==> config.mk <==
export PLATFORM = ihp-sg13g2
export DESIGN_NAME = ir_code_sequencer
export DESIGN_NICKNAME = d
export VERILOG_FILES = /design/src/rtl/ir_pkg.sv /design/src/rtl/ir_carrier_gen.sv /design/src/rtl/ir_code_sequencer.sv
export SDC_FILE = /design/constraint.sdc
export NUM_CORES = 1
export LEC_CHECK = 0
export BUFFER_PORTS_ARGS = -buffer_cell sg13g2_buf_2
export CAP_MARGIN = 20
export CORE_UTILIZATION = 58
export DETAILED_ROUTE_END_ITERATION = 16
export PLACE_DENSITY = 0.89
export SLEW_MARGIN = 20
export SYNTH_ARGS = -nofsm -noshare
export SYNTH_HDL_FRONTEND = slang
export SYNTH_SLANG_ARGS = --single-unit
==> constraint.sdc <==
create_clock -name clock_in -period 2.7 [get_ports clock_in]
set_clock_uncertainty 0.2 [all_clocks]
set_input_delay 0.135 -clock clock_in [delete_from_list [all_inputs] [get_ports clock_in]]
set_output_delay 0.135 -clock clock_in [all_outputs]
set_load 0.02 [all_outputs]
==> src/rtl/ir_pkg.sv <==
// Shared types and constants for the IR code player: sequencer states,
// the code terminator value and the delay-timer tick unit.
package ir_pkg;

  // One delay-timer tick, in microseconds
  localparam int unsigned TIMER_UNIT_US = 10;

  // An ON word of this value ends the code; an OFF word of this value skips the gap
  localparam int unsigned END_OF_CODE = 0;

  typedef enum logic [2:0] {
    IDLE      = 3'd0,
    FETCH_ON  = 3'd1,
    LOAD_ON   = 3'd2,
    WAIT_ON   = 3'd3,
    FETCH_OFF = 3'd4,
    LOAD_OFF  = 3'd5,
    WAIT_OFF  = 3'd6,
    DONE      = 3'd7
  } seq_state_t;

endpackage

==> src/rtl/ir_carrier_gen.sv <==
// Carrier generator: half-period down-counter and phase flop. The phase flop
// doubles as the gated IR drive because it is cleared whenever not enabled.
module ir_carrier_gen #(
  parameter int unsigned DIV_WIDTH = 8
) (
  input  logic                 clock_in,
  input  logic                 reset_in,
  input  logic                 load_in,
  input  logic                 enable_in,
  input  logic [DIV_WIDTH-1:0] div_in,
  output logic                 phase_out
);

  logic [DIV_WIDTH-1:0] r_count;
  logic                 r_phase;

  // Load starts a burst high; outside a burst the phase is forced low
  always_ff @(posedge clock_in or posedge reset_in) begin
    if (reset_in) begin
      r_count <= '0;
      r_phase <= 1'b0;
    end else if (load_in) begin
      r_count <= div_in;
      r_phase <= 1'b1;
    end else if (enable_in) begin
      if (r_count == '0) begin
        r_count <= div_in;
        r_phase <= ~r_phase;
      end else begin
        r_count <= r_count - DIV_WIDTH'(1);
      end
    end else begin
      r_phase <= 1'b0;
    end
  end

  assign phase_out = r_phase;

endmodule

==> src/rtl/ir_code_sequencer.sv <==
// Plays one IR code from the code ROM: fetches alternating ON/OFF durations,
// loads each into the delay timer and gates the carrier onto ir_out during ON.
module ir_code_sequencer
  import ir_pkg::*;
#(
  parameter int unsigned WIDTH      = 16,
  parameter int unsigned ADDR_WIDTH = 10,
  parameter int unsigned DIV_WIDTH  = 8
) (
  input  logic                  clock_in,
  input  logic                  reset_in,
  input  logic                  start_in,
  input  logic                  abort_in,
  input  logic [ADDR_WIDTH-1:0] code_addr_in,
  input  logic [DIV_WIDTH-1:0]  carrier_div_in,
  output logic                  rom_req_out,
  output logic [ADDR_WIDTH-1:0] rom_addr_out,
  input  logic [WIDTH-1:0]      rom_data_in,
  input  logic                  rom_valid_in,
  output logic [WIDTH-1:0]      delay_out,
  output logic                  update_delay_out,
  output logic                  timer_enable_out,
  output logic                  timer_reset_out,
  input  logic                  timer_busy_in,
  output logic                  ir_out,
  output logic                  busy_out,
  output logic                  done_out
);

  seq_state_t            r_state;
  logic [ADDR_WIDTH-1:0] r_addr;
  logic [DIV_WIDTH-1:0]  r_div;
  logic [WIDTH-1:0]      r_delay;
  logic                  r_rom_req;
  logic                  r_update;
  logic                  r_tmr_en;
  logic                  r_tmr_rst;
  logic                  r_busy;
  logic                  r_done;
  logic                  r_wait_first;

  logic w_rom_hit;
  logic w_word_zero;
  logic w_wait_exit;
  logic w_carrier_load;
  logic w_carrier_en;
  logic w_phase;

  assign w_rom_hit   = r_rom_req & rom_valid_in;
  assign w_word_zero = (rom_data_in == WIDTH'(END_OF_CODE));
  // The timer raises busy one cycle after its load, so the first WAIT cycle never exits
  assign w_wait_exit = ~r_wait_first & ~timer_busy_in;

  assign w_carrier_load = ~abort_in & (r_state == FETCH_ON) & w_rom_hit & ~w_word_zero;
  assign w_carrier_en   = ~abort_in &
                          ((r_state == LOAD_ON) | ((r_state == WAIT_ON) & ~w_wait_exit));

  ir_carrier_gen #(
    .DIV_WIDTH (DIV_WIDTH)
  ) u_carrier (
    .clock_in  (clock_in),
    .reset_in  (reset_in),
    .load_in   (w_carrier_load),
    .enable_in (w_carrier_en),
    .div_in    (r_div),
    .phase_out (w_phase)
  );

  // Sequencer FSM; outputs are set on the transition into the state that shows them
  always_ff @(posedge clock_in or posedge reset_in) begin
    if (reset_in) begin
      r_state      <= IDLE;
      r_addr       <= '0;
      r_div        <= '0;
      r_delay      <= '0;
      r_rom_req    <= 1'b0;
      r_update     <= 1'b0;
      r_tmr_en     <= 1'b0;
      r_tmr_rst    <= 1'b0;
      r_busy       <= 1'b0;
      r_done       <= 1'b0;
      r_wait_first <= 1'b0;
    end else begin
      r_update  <= 1'b0;
      r_tmr_rst <= 1'b0;
      r_done    <= 1'b0;
      if (abort_in) begin
        r_state   <= IDLE;
        r_rom_req <= 1'b0;
        r_tmr_en  <= 1'b0;
        r_tmr_rst <= 1'b1;
        r_busy    <= 1'b0;
      end else begin
        case (r_state)
          IDLE: begin
            if (start_in) begin
              r_addr    <= code_addr_in;
              r_div     <= carrier_div_in;
              r_tmr_rst <= 1'b1;
              r_rom_req <= 1'b1;
              r_busy    <= 1'b1;
              r_state   <= FETCH_ON;
            end
          end
          FETCH_ON, FETCH_OFF: begin
            if (w_rom_hit) begin
              r_addr <= r_addr + ADDR_WIDTH'(1);
              if (!w_word_zero) begin
                r_delay   <= rom_data_in;
                r_update  <= 1'b1;
                r_rom_req <= 1'b0;
                r_state   <= (r_state == FETCH_ON) ? LOAD_ON : LOAD_OFF;
              end else if (r_state == FETCH_ON) begin
                r_rom_req <= 1'b0;
                r_state   <= DONE;
              end else begin
                // Empty OFF gap: request the next ON word straight away
                r_state <= FETCH_ON;
              end
            end
          end
          LOAD_ON, LOAD_OFF: begin
            r_tmr_en     <= 1'b1;
            r_wait_first <= 1'b1;
            r_state      <= (r_state == LOAD_ON) ? WAIT_ON : WAIT_OFF;
          end
          WAIT_ON, WAIT_OFF: begin
            if (r_wait_first) begin
              r_wait_first <= 1'b0;
            end else if (!timer_busy_in) begin
              r_tmr_en  <= 1'b0;
              r_rom_req <= 1'b1;
              r_state   <= (r_state == WAIT_ON) ? FETCH_OFF : FETCH_ON;
            end
          end
          DONE: begin
            r_done  <= 1'b1;
            r_busy  <= 1'b0;
            r_state <= IDLE;
          end
          default: begin
            r_state <= IDLE;
          end
        endcase
      end
    end
  end

  assign rom_req_out      = r_rom_req;
  assign rom_addr_out     = r_addr;
  assign delay_out        = r_delay;
  assign update_delay_out = r_update;
  assign timer_enable_out = r_tmr_en;
  assign timer_reset_out  = r_tmr_rst;
  assign ir_out           = w_phase;
  assign busy_out         = r_busy;
  assign done_out         = r_done;

endmodule

# Word level (Yosys, flattened, before mapping)

Index checks and enable logic that the tools add are counted.

Bits in registers: 53
Input port bits: 40
Output and inout port bits: 33
Logic and storage cells: 108

Add/subtract/negate cells: 2
Equal/unequal tests: 15
Muxes and demuxes: 44
Bitwise logic cells: 14
Reductions and logical operators: 20

Operator list:

| cell                    | count |
|---|---|
| $mux W3                 | 10 |
| $mux W8                 | 3 |
| $mux W1                 | 23 |
| $mux W10                | 2 |
| $pmux W10 S2            | 1 |
| $logic_not A16 Y1       | 1 |
| $pmux W3 S5             | 1 |
| $eq A3 B3 Y1 const B    | 4 |
| $ne A3 B3 Y1 const B    | 4 |
| $reduce_and A4 Y1       | 3 |
| $add A10 B1 Y10 const B | 1 |
| $logic_not A8 Y1        | 1 |
| $sub A8 B1 Y8 const B   | 1 |
| $and A1 B1 Y1           | 7 |
| $eq A3 B2 Y1 const B    | 2 |
| $not A1 Y1              | 6 |
| $pmux W1 S2             | 3 |
| $reduce_and A3 Y1       | 2 |
| $reduce_and A6 Y1       | 1 |
| $reduce_bool A2 Y1      | 3 |
| $reduce_bool A3 Y1      | 2 |
| $reduce_or A2 Y1        | 3 |
| $ne A2 B2 Y1 const B    | 2 |
| $ne A4 B4 Y1 const B    | 1 |
| other kinds (7)         | 8 |

# Logic depth before layout (Yosys ltp)

Gate-level depths: netlist (run 1).

Depth in word-level cells: 8
Mapped depth: 7
Mapped depth without buffers: 5

# Modules after synthesis

Synthesis (run 1) repeated with hierarchy kept, for this count alone.

Cell total of the unflattened synthesis: 273
Area total of the unflattened synthesis: 4,880.3 sq um

By module, submodules not included:

| module            | times used | cells each | area an instance (sq um) | seq. area each (sq um) |
|---|---|---|---|---|
| ir_code_sequencer | 1          | 210        | 3,917.0                  | 2,155.5 |
| ir_carrier_gen    | 1          | 63         | 963.3                    | 440.9 |

# Least setup slack after synthesis (run 1)

No wires, ideal clock.

Path kind: flip-flop to flip-flop
Start point: reg r_addr[0], in the netlist rom_addr_out[0]
End point: reg r_addr[9], in the netlist rom_addr_out[9]
Setup time: 125 ps
Data arrival time: 1,059 ps
Required time: 2,375 ps
Path slack: 1,316 ps
Cell stages (with the launch flop): 8
Buffers on the path: 2
Clock period less this slack: 1,384 ps
Path through: dfrbpq_1 and4_1 buf_1 and4_1 buf_1 nand4_1 o21ai_1 a21oi_1

Cells in the longest elaborated chain, start to end: 3

RTL lines:

| what                   | RTL line                 | RTL |
|---|---|---|
| start, declared        | ir_code_sequencer.sv:31  | `logic [ADDR_WIDTH-1:0] r_addr;` |
| start signal, assigned | ir_code_sequencer.sv:97  | `r_addr <= code_addr_in;` |
| start signal, assigned | ir_code_sequencer.sv:107 | `r_addr <= r_addr + ADDR_WIDTH'(1);` |
| $add A10 B1 Y10        | ir_code_sequencer.sv:107 |  |
| $mux W10               | ir_code_sequencer.sv:106 | `if (w_rom_hit) begin` |
| $pmux W10 S2           | ir_code_sequencer.sv:94  | `case (r_state)` |

Every way passes these cells. The select of a mux whose other input is x is not followed.
A chain may end at the register's enable or synchronous reset.

# Worst setup path after layout (run 1)

Start point: in rom_data_in[12]
End point: reg r_delay[3], in the netlist delay_out[3]

Cells in the longest elaborated chain, start to end: 3

RTL lines:

| what                        | RTL line                 | RTL |
|---|---|---|
| start, declared             | ir_code_sequencer.sv:18  | `input logic [WIDTH-1:0] rom_data_in,` |
| $logic_not A16 Y1           | ir_code_sequencer.sv:50  | `assign w_word_zero = (rom_data_in == WIDTH'(END_OF_CODE));` |
| $not A1 Y1 (no line)        | --                       |  |
| $reduce_and A4 Y1 (no line) | --                       |  |
| end signal, assigned        | ir_code_sequencer.sv:109 | `r_delay <= rom_data_in;` |
| end, declared               | ir_code_sequencer.sv:33  | `logic [WIDTH-1:0] r_delay;` |

Every way passes these cells.

==> results.ini, run 1 <==
[outcome]
status = completed

[detailed_routing]
vias_per_cell = 6.363
ant_nets = 0
first_pass_iters = 4
drc = 0
wl_per_cell_um = 26.32
drt_iter0_markers = 176
drt_wl_total_mm = 10.50
vias = 2539

[pwr]
comb_power_share = 0.252
peakVddDrop_mv = 3.876
seq_power_share = 0.627
switchingPower_w = 0.0006215
p_clk_frac = 0.120
powerDensity_nw_per_um2 = 392.9
p_leak_nw = 162.0
p_sw_frac = 0.2526
p_int_w = 0.001839

[setup_path]
setup.worst_path.start = rom_data_in[12]
reg2reg_from = r_state[2]$_DFFE_PP0P_
start_kind = primary input
cp.required_ns = 2.61
crit_type = primary input to flip-flop
arrival_ns = 1.92
r2r_cells = 8
worstSetupEndpointType = flip-flop
cp_max_fo = 8

[synthesis]
synth_flop_cell = dfrbpq_1
synth.area.top_cells = dfrbpq_1 (53%), mux2_1 (9.6%), a21oi_1 (4.3%)
ys_warn_count = 1
muxShareOfSynthArea = 0.09627
synth_comb_area_leader = simple AND/OR/NAND/NOR gates
synth_seq_area_share = 0.5298
synthSimpleGateAreaFrac = 0.1759
synth_xor_area_frac = 0.01777
syn_inst = 272
synth_cell_types = 31
synth_top_cell_by_area = dfrbpq_1
synth.avg_cell_area_um2 = 18.02
synth_top_area_frac = 0.5298
synth_compound_area_frac = 0.1254
synth.cell_area_um2 = 4901
postSynthNetCount = 312
ys_ff_latch = 53

[global_routing]
grt_overflow_total = 0
grt_max_degree = 9
grt_pass1_wl_mm = 16.37
antenna_found_initial = 0
grt_pass1_vias = 2449
track_usage = 0.09190

[floorplan]
die_y_um = 126.9
tap_cells = 0
core_area_um2 = 7929
dieWidth_um = 126.9
std_cell_rows = 23
num_io_pins = 73
dieArea_um2 = 16110
start_util = 0.6181

[sta]
rsz0062_at_grt = false
hold_viol_final = 0
setup_viol = 0
relSlewSlack = 0.8089
fin_tns_setup_ns = 0
slew_violations = 0
fin_crit_ns = 2.006
worst_pin_slew_ns = 0.4792
whs_ns = 0.01677
max_freq_mhz = 498.6
setup_slack_ns = 0.6945
drv_fanout = 0
timing.final.crit_share = 0.7428

[finish]
nNetsFinal = 438
num-fill-cells = 266
drive_above_1_share = 0.2105
multiInputGateArea_um2 = 2036
syn2layout_area_growth_pct = 27.80
seqCellArea_um2 = 2596
diodes = 0

[cts]
root_buffer = buf_4
clock-sinks = 53
cts_buffers = 9
worstSkewPairLatency_ns = 0.23
clock_path_buffers = 2
htree_levels = 3
clkTransAtPathRegs_ns = 0.05
cts_tree = built

[worst_hold_path]
hp-class = primary input to flip-flop
hold_start = start_in
hold_depth = 4

[placement]
hpwl_mm = 7.038
port_buffers = 72
dpl_worst_slack_ns = 0.9096
gp_congestion = 0.5053

[run]
drv_cap = 0

==> flip-flops by register name, indices dropped and copies added, names as in the netlist <==
register	flops
rom_req_out	1
timer_enable_out	1
u_carrier.phase_out	1
r_state	3
busy_out	1
u_carrier.r_count	8
rom_addr_out	10
done_out	1
delay_out	16
update_delay_out	1
r_wait_first	1
r_div	8
timer_reset_out	1
==> layout make-up <==
| cell class | count | area share |
|---|---|---|
| clock inverter | 3 | 0.002607 |
| timing repair buffer | 130 | 0.2222 |
| inverter | 17 | 0.01477 |
| sequential | 53 | 0.4145 |
| clock buffer | 9 | 0.02086 |
| multi-input combinational | 187 | 0.3250 |
==> final timing paths <==
| check | to | slack (ns) |
|---|---|---|
| setup / recovery | delay_out[3]$_DFFE_PP0P_ | 0.69 |
| hold / removal | timer_reset_out$_DFF_PP0_ | 0.02 |
| setup reg to reg | rom_addr_out[9]$_DFFE_PP0P_ | 1.01 |
| hold reg to reg | u_carrier.r_count[6]$_DFFE_PP0P_ | 0.10 |
| max in group asynchronous | r_div[4]$_DFFE_PP0P_ | 1.51 |
| min in group asynchronous | delay_out[12]$_DFFE_PP0P_ | 0.08 |
==> power by group through the flow <==
stage          sequential (W)  combinational (W)  clock (W)
3_3_place_gp          0.00154           0.000561          0
2_1_floorplan         0.00162           0.000273          0
6_report              0.00154           0.000621   0.000296
3_5_place_dp          0.00155           0.000580          0
5_1_grt               0.00157           0.000675   0.000328
4_1_cts               0.00154           0.000612   0.000296
==> Yosys cell counts, types with 5 or more instances <==
library cell	count
a21o_1	6
a21oi_1	23
a22oi_1	11
and2_1	5
and4_1	5
buf_1	9
dfrbpq_1	53
inv_1	17
mux2_1	26
nand2_1	16
nand2b_1	7
nand3_1	13
nor2_1	14
nor3_1	8
nor4_1	7
o21ai_1	20
==> cell usage in the layout (no fill, tap or decap), drive strengths merged <==
cell and instances:
nor2 15, buf 104, a21o 6, or2 4, nor4 7, a22oi 11, dlygate4sd3 35, nand4 4
nand2b 7, nand2 17, nor2b 3, xor2 3, and4 5, inv 20, a221oi 2, xnor2 3
nand3 13, o21ai 20, nand3b 3, a21oi 23, dfrbpq 53, and2 5, nor3 9, or3 1
mux2 26
==> cells by family after synthesis <==
logic type	Yosys count
xor gates and xnor gates	6
DFF	53
muxes	26
buffers and inverters	32
and+or+nand+nor	93
AOI/OAI and AO/OA	62
==> metal layers <==
layer	wire [um]	GRT usage
Metal5	0	0
Metal3	3853	0.1196
Metal2	5903	0.2663
Metal4	742	0
==> metrics by stage <==
stage / cells / total power, W / utilization / cell area, um2
2_1_floorplan: 272 / 0.001895 / - / 4901
3_3_place_gp: 352 / 0.002105 / 0.6993 / 5545
3_5_place_dp: 352 / 0.002133 / 0.6993 / 5545
4_1_cts: 399 / 0.002449 / 0.7899 / 6263
5_1_grt: 399 / 0.002573 / 0.7899 / 6263
6_report: 399 / 0.002461 / 0.7899 / 6263
==> critical path, stage by stage <==
cell and delay [ns]:
dlygate4sd3_1 0.36, buf_2 0.09, nor4_1 0.27, nand4_1 0.37, nand3_1 0.21, buf_1 0.25, mux2_1 0.22
==> timing repair <==
item | CTS | global route
setup buffers | 0 | 0
gates resized for setup | 0 | 0
endpoints found under the hold margin | 39 | 0
hold buffers | 35 | 0
Note: power is estimated with default switching activity, not from simulation.
==> run 2, diff against run 1 <==
ABC_AREA = 1   (was not set)
CORE_UTILIZATION = 49   (was 58)
PLACE_DENSITY = 0.8   (was 0.89)
clock period = 1.65 ns   (was 2.7 ns; I/O delays follow)
==> run 2 against run 1 <==
  * Non-clock buffer count grew 9
  * Core utilization down 13 points
  * Total power up 99%
  * Flip-flop and latch count unchanged
  * Clock-buffer cell count unchanged
  * Combinational power grew to 2.7 times the previous value
  * Synthesized cell count rose by 18%
  * Highest routed layer is now Metal5
==> results.ini, run 2 <==
[outcome]
status = completed

[pwr]
powerDensity_nw_per_um2 = 747.9  ; +90%
peakVddDrop_mv = 8.783  ; +130%
power_w = 0.004905  ; +99%
p_clk_frac = 0.096  ; -0.024
p_leak_nw = 259.5  ; +60%
seq_power_share = 0.557  ; -0.070
p_int_w = 0.003445  ; +87%
comb_power_share = 0.347  ; +0.095
switchingPower_w = 0.001461  ; +130%
p_sw_frac = 0.2977  ; +0.04517

[synthesis]
synth_most_common_cell = nand2_1
postSynthNetCount = 362  ; +16%
ys_warn_count = 1  ; unchanged
synth_cell_types = 26  ; -16%
synth_flop_cell = dfrbpq_1
synth_top_cell_by_area = dfrbpq_1
ys_ff_latch = 53  ; unchanged
synth_seq_area_share = 0.5138  ; -0.01601
syn_inst = 322  ; +18%
synth.cell_area_um2 = 5053  ; +3.1%
ys_top_cells_by_count = nand2_1 (61), dfrbpq_1 (53), nor2_1 (36)
synth.avg_cell_area_um2 = 15.69  ; -13%
synth.area.top_cells = dfrbpq_1 (51%), nand2_1 (8.8%), mux2_1 (6.1%)
synth_top_area_frac = 0.5138  ; -0.01601

[cts]
clock-sinks = 53  ; unchanged
cts_tree = built
cts_buffers = 9  ; unchanged
root_buffer = buf_4
htree_levels = 3  ; unchanged
clkTransAtPathRegs_ns = 0.05  ; about the same
clock_path_buffers = 2  ; unchanged
cts_resized = 0  ; unchanged
worstSkewPairLatency_ns = 0.22  ; about the same

[sta]
hold_viol_final = 0  ; unchanged
whs_ns = 0.06764  ; +0.05087 ns
drv_fanout = 0  ; unchanged
fin_crit_ns = 1.594
worst_pin_slew_ns = 0.2568  ; -0.2224 ns
slew_violations = 0  ; unchanged
setup_viol = 0  ; unchanged
max_freq_mhz = 627.2
timing.final.crit_share = 0.9663
relSlewSlack = 0.8976  ; +0.08870

[finish]
largest_reg_flops = 16  ; unchanged
drive_above_1_share = 0.2251  ; +0.01458
seqCellArea_um2 = 2596  ; unchanged
syn2layout_area_growth_pct = 29.80
multiInputGateArea_um2 = 2085  ; +2.4%
nNetsFinal = 501  ; +14%
postLayoutCellArea_um2 = 6559  ; +4.7%
final_cell_mix = buf_2 (72), nand2_1 (61), dfrbpq_1 (53)
final_common_cell = buf_2
finalNonFillerCells = 462  ; +16%
num-fill-cells = 488  ; +83%
diodes = 0  ; unchanged

[placement]
gp_congestion = 0.5286  ; +4.6%
postPlaceCellArea_um2 = 5732  ; +3.4%
placedCellCount = 407  ; +16%
hpwl_mm = 7.620  ; +8.3%
port_buffers = 72  ; unchanged

[global_routing]
antenna_found_initial = 0  ; unchanged
grt_pass1_wl_mm = 16.16  ; -1.3%
grt_max_degree = 9  ; unchanged
grt_pass1_vias = 2575  ; +5.1%
track_usage = 0.07772  ; -0.01418
grt_overflow_total = 0  ; unchanged

[setup_path]
crit_type = flip-flop to flip-flop
cp_max_fo = 7  ; -1
cp.required_ns = 1.55  ; -1.06 ns
arrival_ns = 1.50  ; -0.42 ns
worstSetupEndpointType = flip-flop
start_kind = flip-flop

[detailed_routing]
drt_iter0_markers = 160  ; -9.1%
wl_per_cell_um = 22.47  ; -15%
vias = 2592  ; +2.1%
drt_wl_total_mm = 10.38  ; -1.1%
ant_nets = 0  ; unchanged
first_pass_iters = 4  ; unchanged
drc = 0  ; unchanged
vias_per_cell = 5.610  ; -12%

[floorplan]
dieWidth_um = 136.6  ; +7.6%
core_area_um2 = 9954  ; +26%
std_cell_rows = 26  ; +13%
dieArea_um2 = 18650  ; +16%
num_io_pins = 73  ; unchanged
die_y_um = 136.6  ; +7.6%
tap_cells = 0  ; unchanged
start_util = 0.5077  ; -0.1104

[run]
drv_cap = 0  ; unchanged

[worst_hold_path]
hp-class = primary input to flip-flop

## run 2: layout make-up
cell class,instances,share of cell area
clock buffers,9,0.01992
clock inverters,3,0.002490
inverters,37,0.03181
multi-input cells,221,0.3178
flip-flops and latches,53,0.3959
repair buffers,139,0.2321
## run 2: per-layer routing
metal,vias to the layer above,part of all wire,track usage,wire length (um)
Metal4,2,0.028,0.001267,290
Metal3,61,0.37,0.1053,3875
Metal2,1171,0.60,0.2177,6189
Metal1,1358,-,-,-
Metal5,-,0.0023,0,24
## run 2: what timing repair did
item,CTS,global route
hold buffers,39,0
endpoints found under the setup margin,0,9
endpoints found under the hold margin,41,0
setup buffers,0,4
## run 2: worst paths after layout
kind                                   startpoint                          endpoint  slack (ns)  cells after the start
min                                  rom_valid_in         delay_out[13]$_DFFE_PP0P_        0.07                      5
max                        r_state[2]$_DFFE_PP0P_              r_div[6]$_DFFE_PP0P_        0.06                      8
min reg2reg                  r_div[3]$_DFFE_PP0P_              r_div[3]$_DFFE_PP0P_        0.10                      2
max in group asynchronous                reset_in  u_carrier.r_count[1]$_DFFE_PP0P_        0.48                      5
min in group asynchronous                reset_in              r_div[4]$_DFFE_PP0P_        0.34                      3
max reg2reg                r_state[2]$_DFFE_PP0P_              r_div[6]$_DFFE_PP0P_        0.06                      8
## run 2: power groups by stage
stage / Combinational [W] / Sequential, W / Clock, W
floorplan: 0.000944 / 0.00289 / 0
global route: 0.00186 / 0.00278 / 0.000537
finish: 0.00170 / 0.00273 / 0.000471
CTS: 0.00166 / 0.00273 / 0.000484
global placement: 0.00155 / 0.00274 / 0
detailed placement: 0.00159 / 0.00275 / 0
## run 2: cells by family after synthesis
logic type,after synthesis,share of synthesized area
and+or+nand+nor,160,0.2632
muxes,17,0.06104
AOI/OAI and AO/OA,37,0.06819
DFF,53,0.5138
xor gates and xnor gates,7,0.02011
buffers and inverters,48,0.07361
## run 2: stage by stage
stage	TNS, ns	setup WS [ns]	util
detailed placement	0	0.1241	0.5758
finish	0	0.05558	0.6590
global route	-0.02419	-0.02419	0.6590
global placement	0	0.2141	0.5758
CTS	0	0.05832	0.6546
floorplan	0	0.2317	-
## run 2: worst max-delay path, cell delays in order, from the launching register on
cell	delay (ns)
dfrbpq_1	0.25
nor2_2	0.09
inv_1	0.07
nor2_1	0.12
nand3_1	0.11
buf_4	0.11
nor2_1	0.08
a21oi_1	0.05
dlygate4sd3_1	0.39
==> run 3, diff against run 2 <==
PLACE_DENSITY = 0.89   (was 0.8)
==> run 3 against run 2 <==
  * Hold slack got worse by 0.022 ns
  * Routed wire length increased by 13%
  * Register-to-register slack better by 0.07 ns
  * Via count rose by 4.0%
  * Combinational power increased by 4%
  * First-iteration DRC count grew 41%
  * Flip-flop and latch count unchanged
  * Clock power rose by 4.5%
  * Final cell count is 0.65% lower
  * Design area about the same
  * Critical path depth rose by 3
  * Non-clock buffer count decreased by 3
==> results.ini, run 3 (synthesis gave the netlist of run 2 again) <==
[detailed_routing]
first_pass_iters = 4  ; unchanged
top_layer_used = Metal4
wl_per_cell_um = 25.54  ; +14%
vias_per_cell = 5.871  ; +4.7%
route.metal3.wl_mm = 4.127  ; +6.5%
metal4_length_um = 647  ; +120%
drc = 0  ; unchanged
drt_wl_total_mm = 11.72  ; +13%
wl_metal2_mm = 6.946  ; +12%
drt_iter0_markers = 225  ; +41%
vias = 2695  ; +4.0%
ant_nets = 0  ; unchanged

[sta]
worst_pin_slew_ns = 0.3061  ; +0.04925 ns
setup_viol = 0  ; unchanged
fin_crit_ns = 1.568  ; -0.02691 ns
rsz0062_at_grt = false
timing.final.crit_share = 0.9500  ; -0.01631
slew_violations = 0  ; unchanged
setup_slack_ns = 0.08249  ; +0.02691 ns
drv_fanout = 0  ; unchanged
relSlewSlack = 0.8779  ; -0.01964
hold_viol_final = 0  ; unchanged
fin_tns_setup_ns = 0  ; unchanged
max_freq_mhz = 638.0  ; +1.7%

[global_routing]
grt_overflow_total = 0  ; unchanged
grt_pass1_vias = 2671  ; +3.7%
grt_max_degree = 9  ; unchanged
grt_pass1_wl_mm = 18.01  ; +11%
track_usage = 0.08885  ; +0.01113
antenna_found_initial = 0  ; unchanged

[finish]
final_common_cell = buf_2
drive_above_1_share = 0.2397  ; +0.01454
syn2layout_area_growth_pct = 29.87  ; about the same
diodes = 0  ; unchanged
nNetsFinal = 498  ; -0.60%
largest_reg_flops = 16  ; unchanged
num-fill-cells = 490  ; +0.41%
final_cell_mix = buf_2 (76), nand2_1 (61), dfrbpq_1 (53)

[cts]
clkTransAtPathRegs_ns = 0.05  ; about the same
root_buffer = buf_4
cts_buffers = 9  ; unchanged
clock-sinks = 53  ; unchanged
htree_levels = 3  ; unchanged
clock_path_buffers = 2  ; unchanged
worstSkewPairLatency_ns = 0.24  ; +0.02 ns
cts_tree = built

[pwr]
powerDensity_nw_per_um2 = 761.6  ; +1.8%
peakVddDrop_mv = 8.018  ; -8.7%
p_leak_nw = 258.4  ; -0.43%

[setup_path]
cp_max_fo = 7  ; unchanged
arrival_ns = 1.49  ; about the same
worstSetupEndpointType = flip-flop
cp.required_ns = 1.57  ; +0.02 ns
start_kind = primary input
crit_type = primary input to flip-flop

[floorplan]
num_io_pins = 73  ; unchanged
core_area_um2 = 9954  ; unchanged
dieArea_um2 = 18650  ; unchanged
std_cell_rows = 26  ; unchanged
start_util = 0.5077  ; unchanged
tap_cells = 0  ; unchanged
dieWidth_um = 136.6  ; unchanged
die_y_um = 136.6  ; unchanged

[outcome]
status = completed

[placement]
gp_congestion = 0.5360  ; +1.4%
port_buffers = 72  ; unchanged
hpwl_mm = 8.216  ; +7.8%
dpl_worst_slack_ns = 0.08536  ; -0.03873 ns

[worst_hold_path]
hp-class = primary input to flip-flop

[run]
drv_cap = 0  ; unchanged

[run 3: timing repair]
action / in CTS / in global routing
resized for setup: 0 / 1
setup buffers: 0 / 2
hold endpoints to repair: 44 / 0
endpoints found under the setup margin: 0 / 7
hold buffers: 39 / 0
[run 3: metal layers]
| metal | vias up | GRT usage |
|---|---|---|
| Metal4 | 0 | 0.004563 |
| Metal2 | 1241 | 0.2611 |
| Metal1 | 1349 | - |
| Metal3 | 105 | 0.1087 |
| Metal5 | - | 0 |
[run 3: final cells by class]
type                            instances  area, um2  share of cell area
Inverter                               37      210.5             0.03207
Clock inverter                          3      16.33            0.002488
Timing Repair Buffer                  136       1524              0.2322
Multi-Input combinational cell        221       2085              0.3177
Sequential cell                        53       2596              0.3956
Clock buffer                            9      130.6             0.01991
[run 3: per-stage QoR]
| step | utilization | std cells | hold slack (ns) | area [um2] | total power [W] |
|---|---|---|---|---|---|
| after global placement | 0.5782 | 406 | 0.05961 | 5755 | 0.004291 |
| after CTS | 0.6569 | 457 | 0.02493 | 6539 | 0.004924 |
| after detailed placement | 0.5782 | 406 | 0.06901 | 5755 | 0.004390 |
| after global routing | 0.6593 | 459 | 0.05766 | 6563 | 0.005253 |
| final | 0.6593 | 459 | 0.04598 | 6563 | 0.004998 |
| after floorplan | - | 322 | -0.009389 | 5053 | 0.003831 |
[run 3: power breakdown]
| part | switching, W | total (W) | internal, W |
|---|---|---|---|
| registers | 0.000269 | 0.00275 | 0.00248 |
| clock network | 0.000285 | 0.000492 | 0.000207 |
| logic | 0.000999 | 0.00176 | 0.000759 |
[run 3: path summary, 6_finish.rpt]
kind                       slack, ns  depth (start not counted)                                to                    from
min in group asynchronous       0.36                          3       rom_addr_out[8]$_DFFE_PP0P_                reset_in
setup reg to reg                0.13                         11       rom_addr_out[1]$_DFFE_PP0P_  r_state[2]$_DFFE_PP0P_
setup / recovery                0.08                         11  u_carrier.r_count[6]$_DFFE_PP0P_          rom_data_in[8]
hold reg to reg                 0.11                          2              busy_out$_DFFE_PP0P_    busy_out$_DFFE_PP0P_
hold / removal                  0.05                          5            r_state[2]$_DFFE_PP0P_            rom_valid_in
max in group asynchronous       0.46                          5         delay_out[13]$_DFFE_PP0P_                reset_in
[run 3: worst max-delay path, stage by stage]
cell,delay (ns)
dlygate4sd3_1,0.36
buf_2,0.09
nor2_1,0.09
nand2_1,0.09
nor2_2,0.09
nand2_2,0.10
nand3_1,0.13
nand2_2,0.13
inv_1,0.17
nand2_1,0.10
nand2_1,0.05
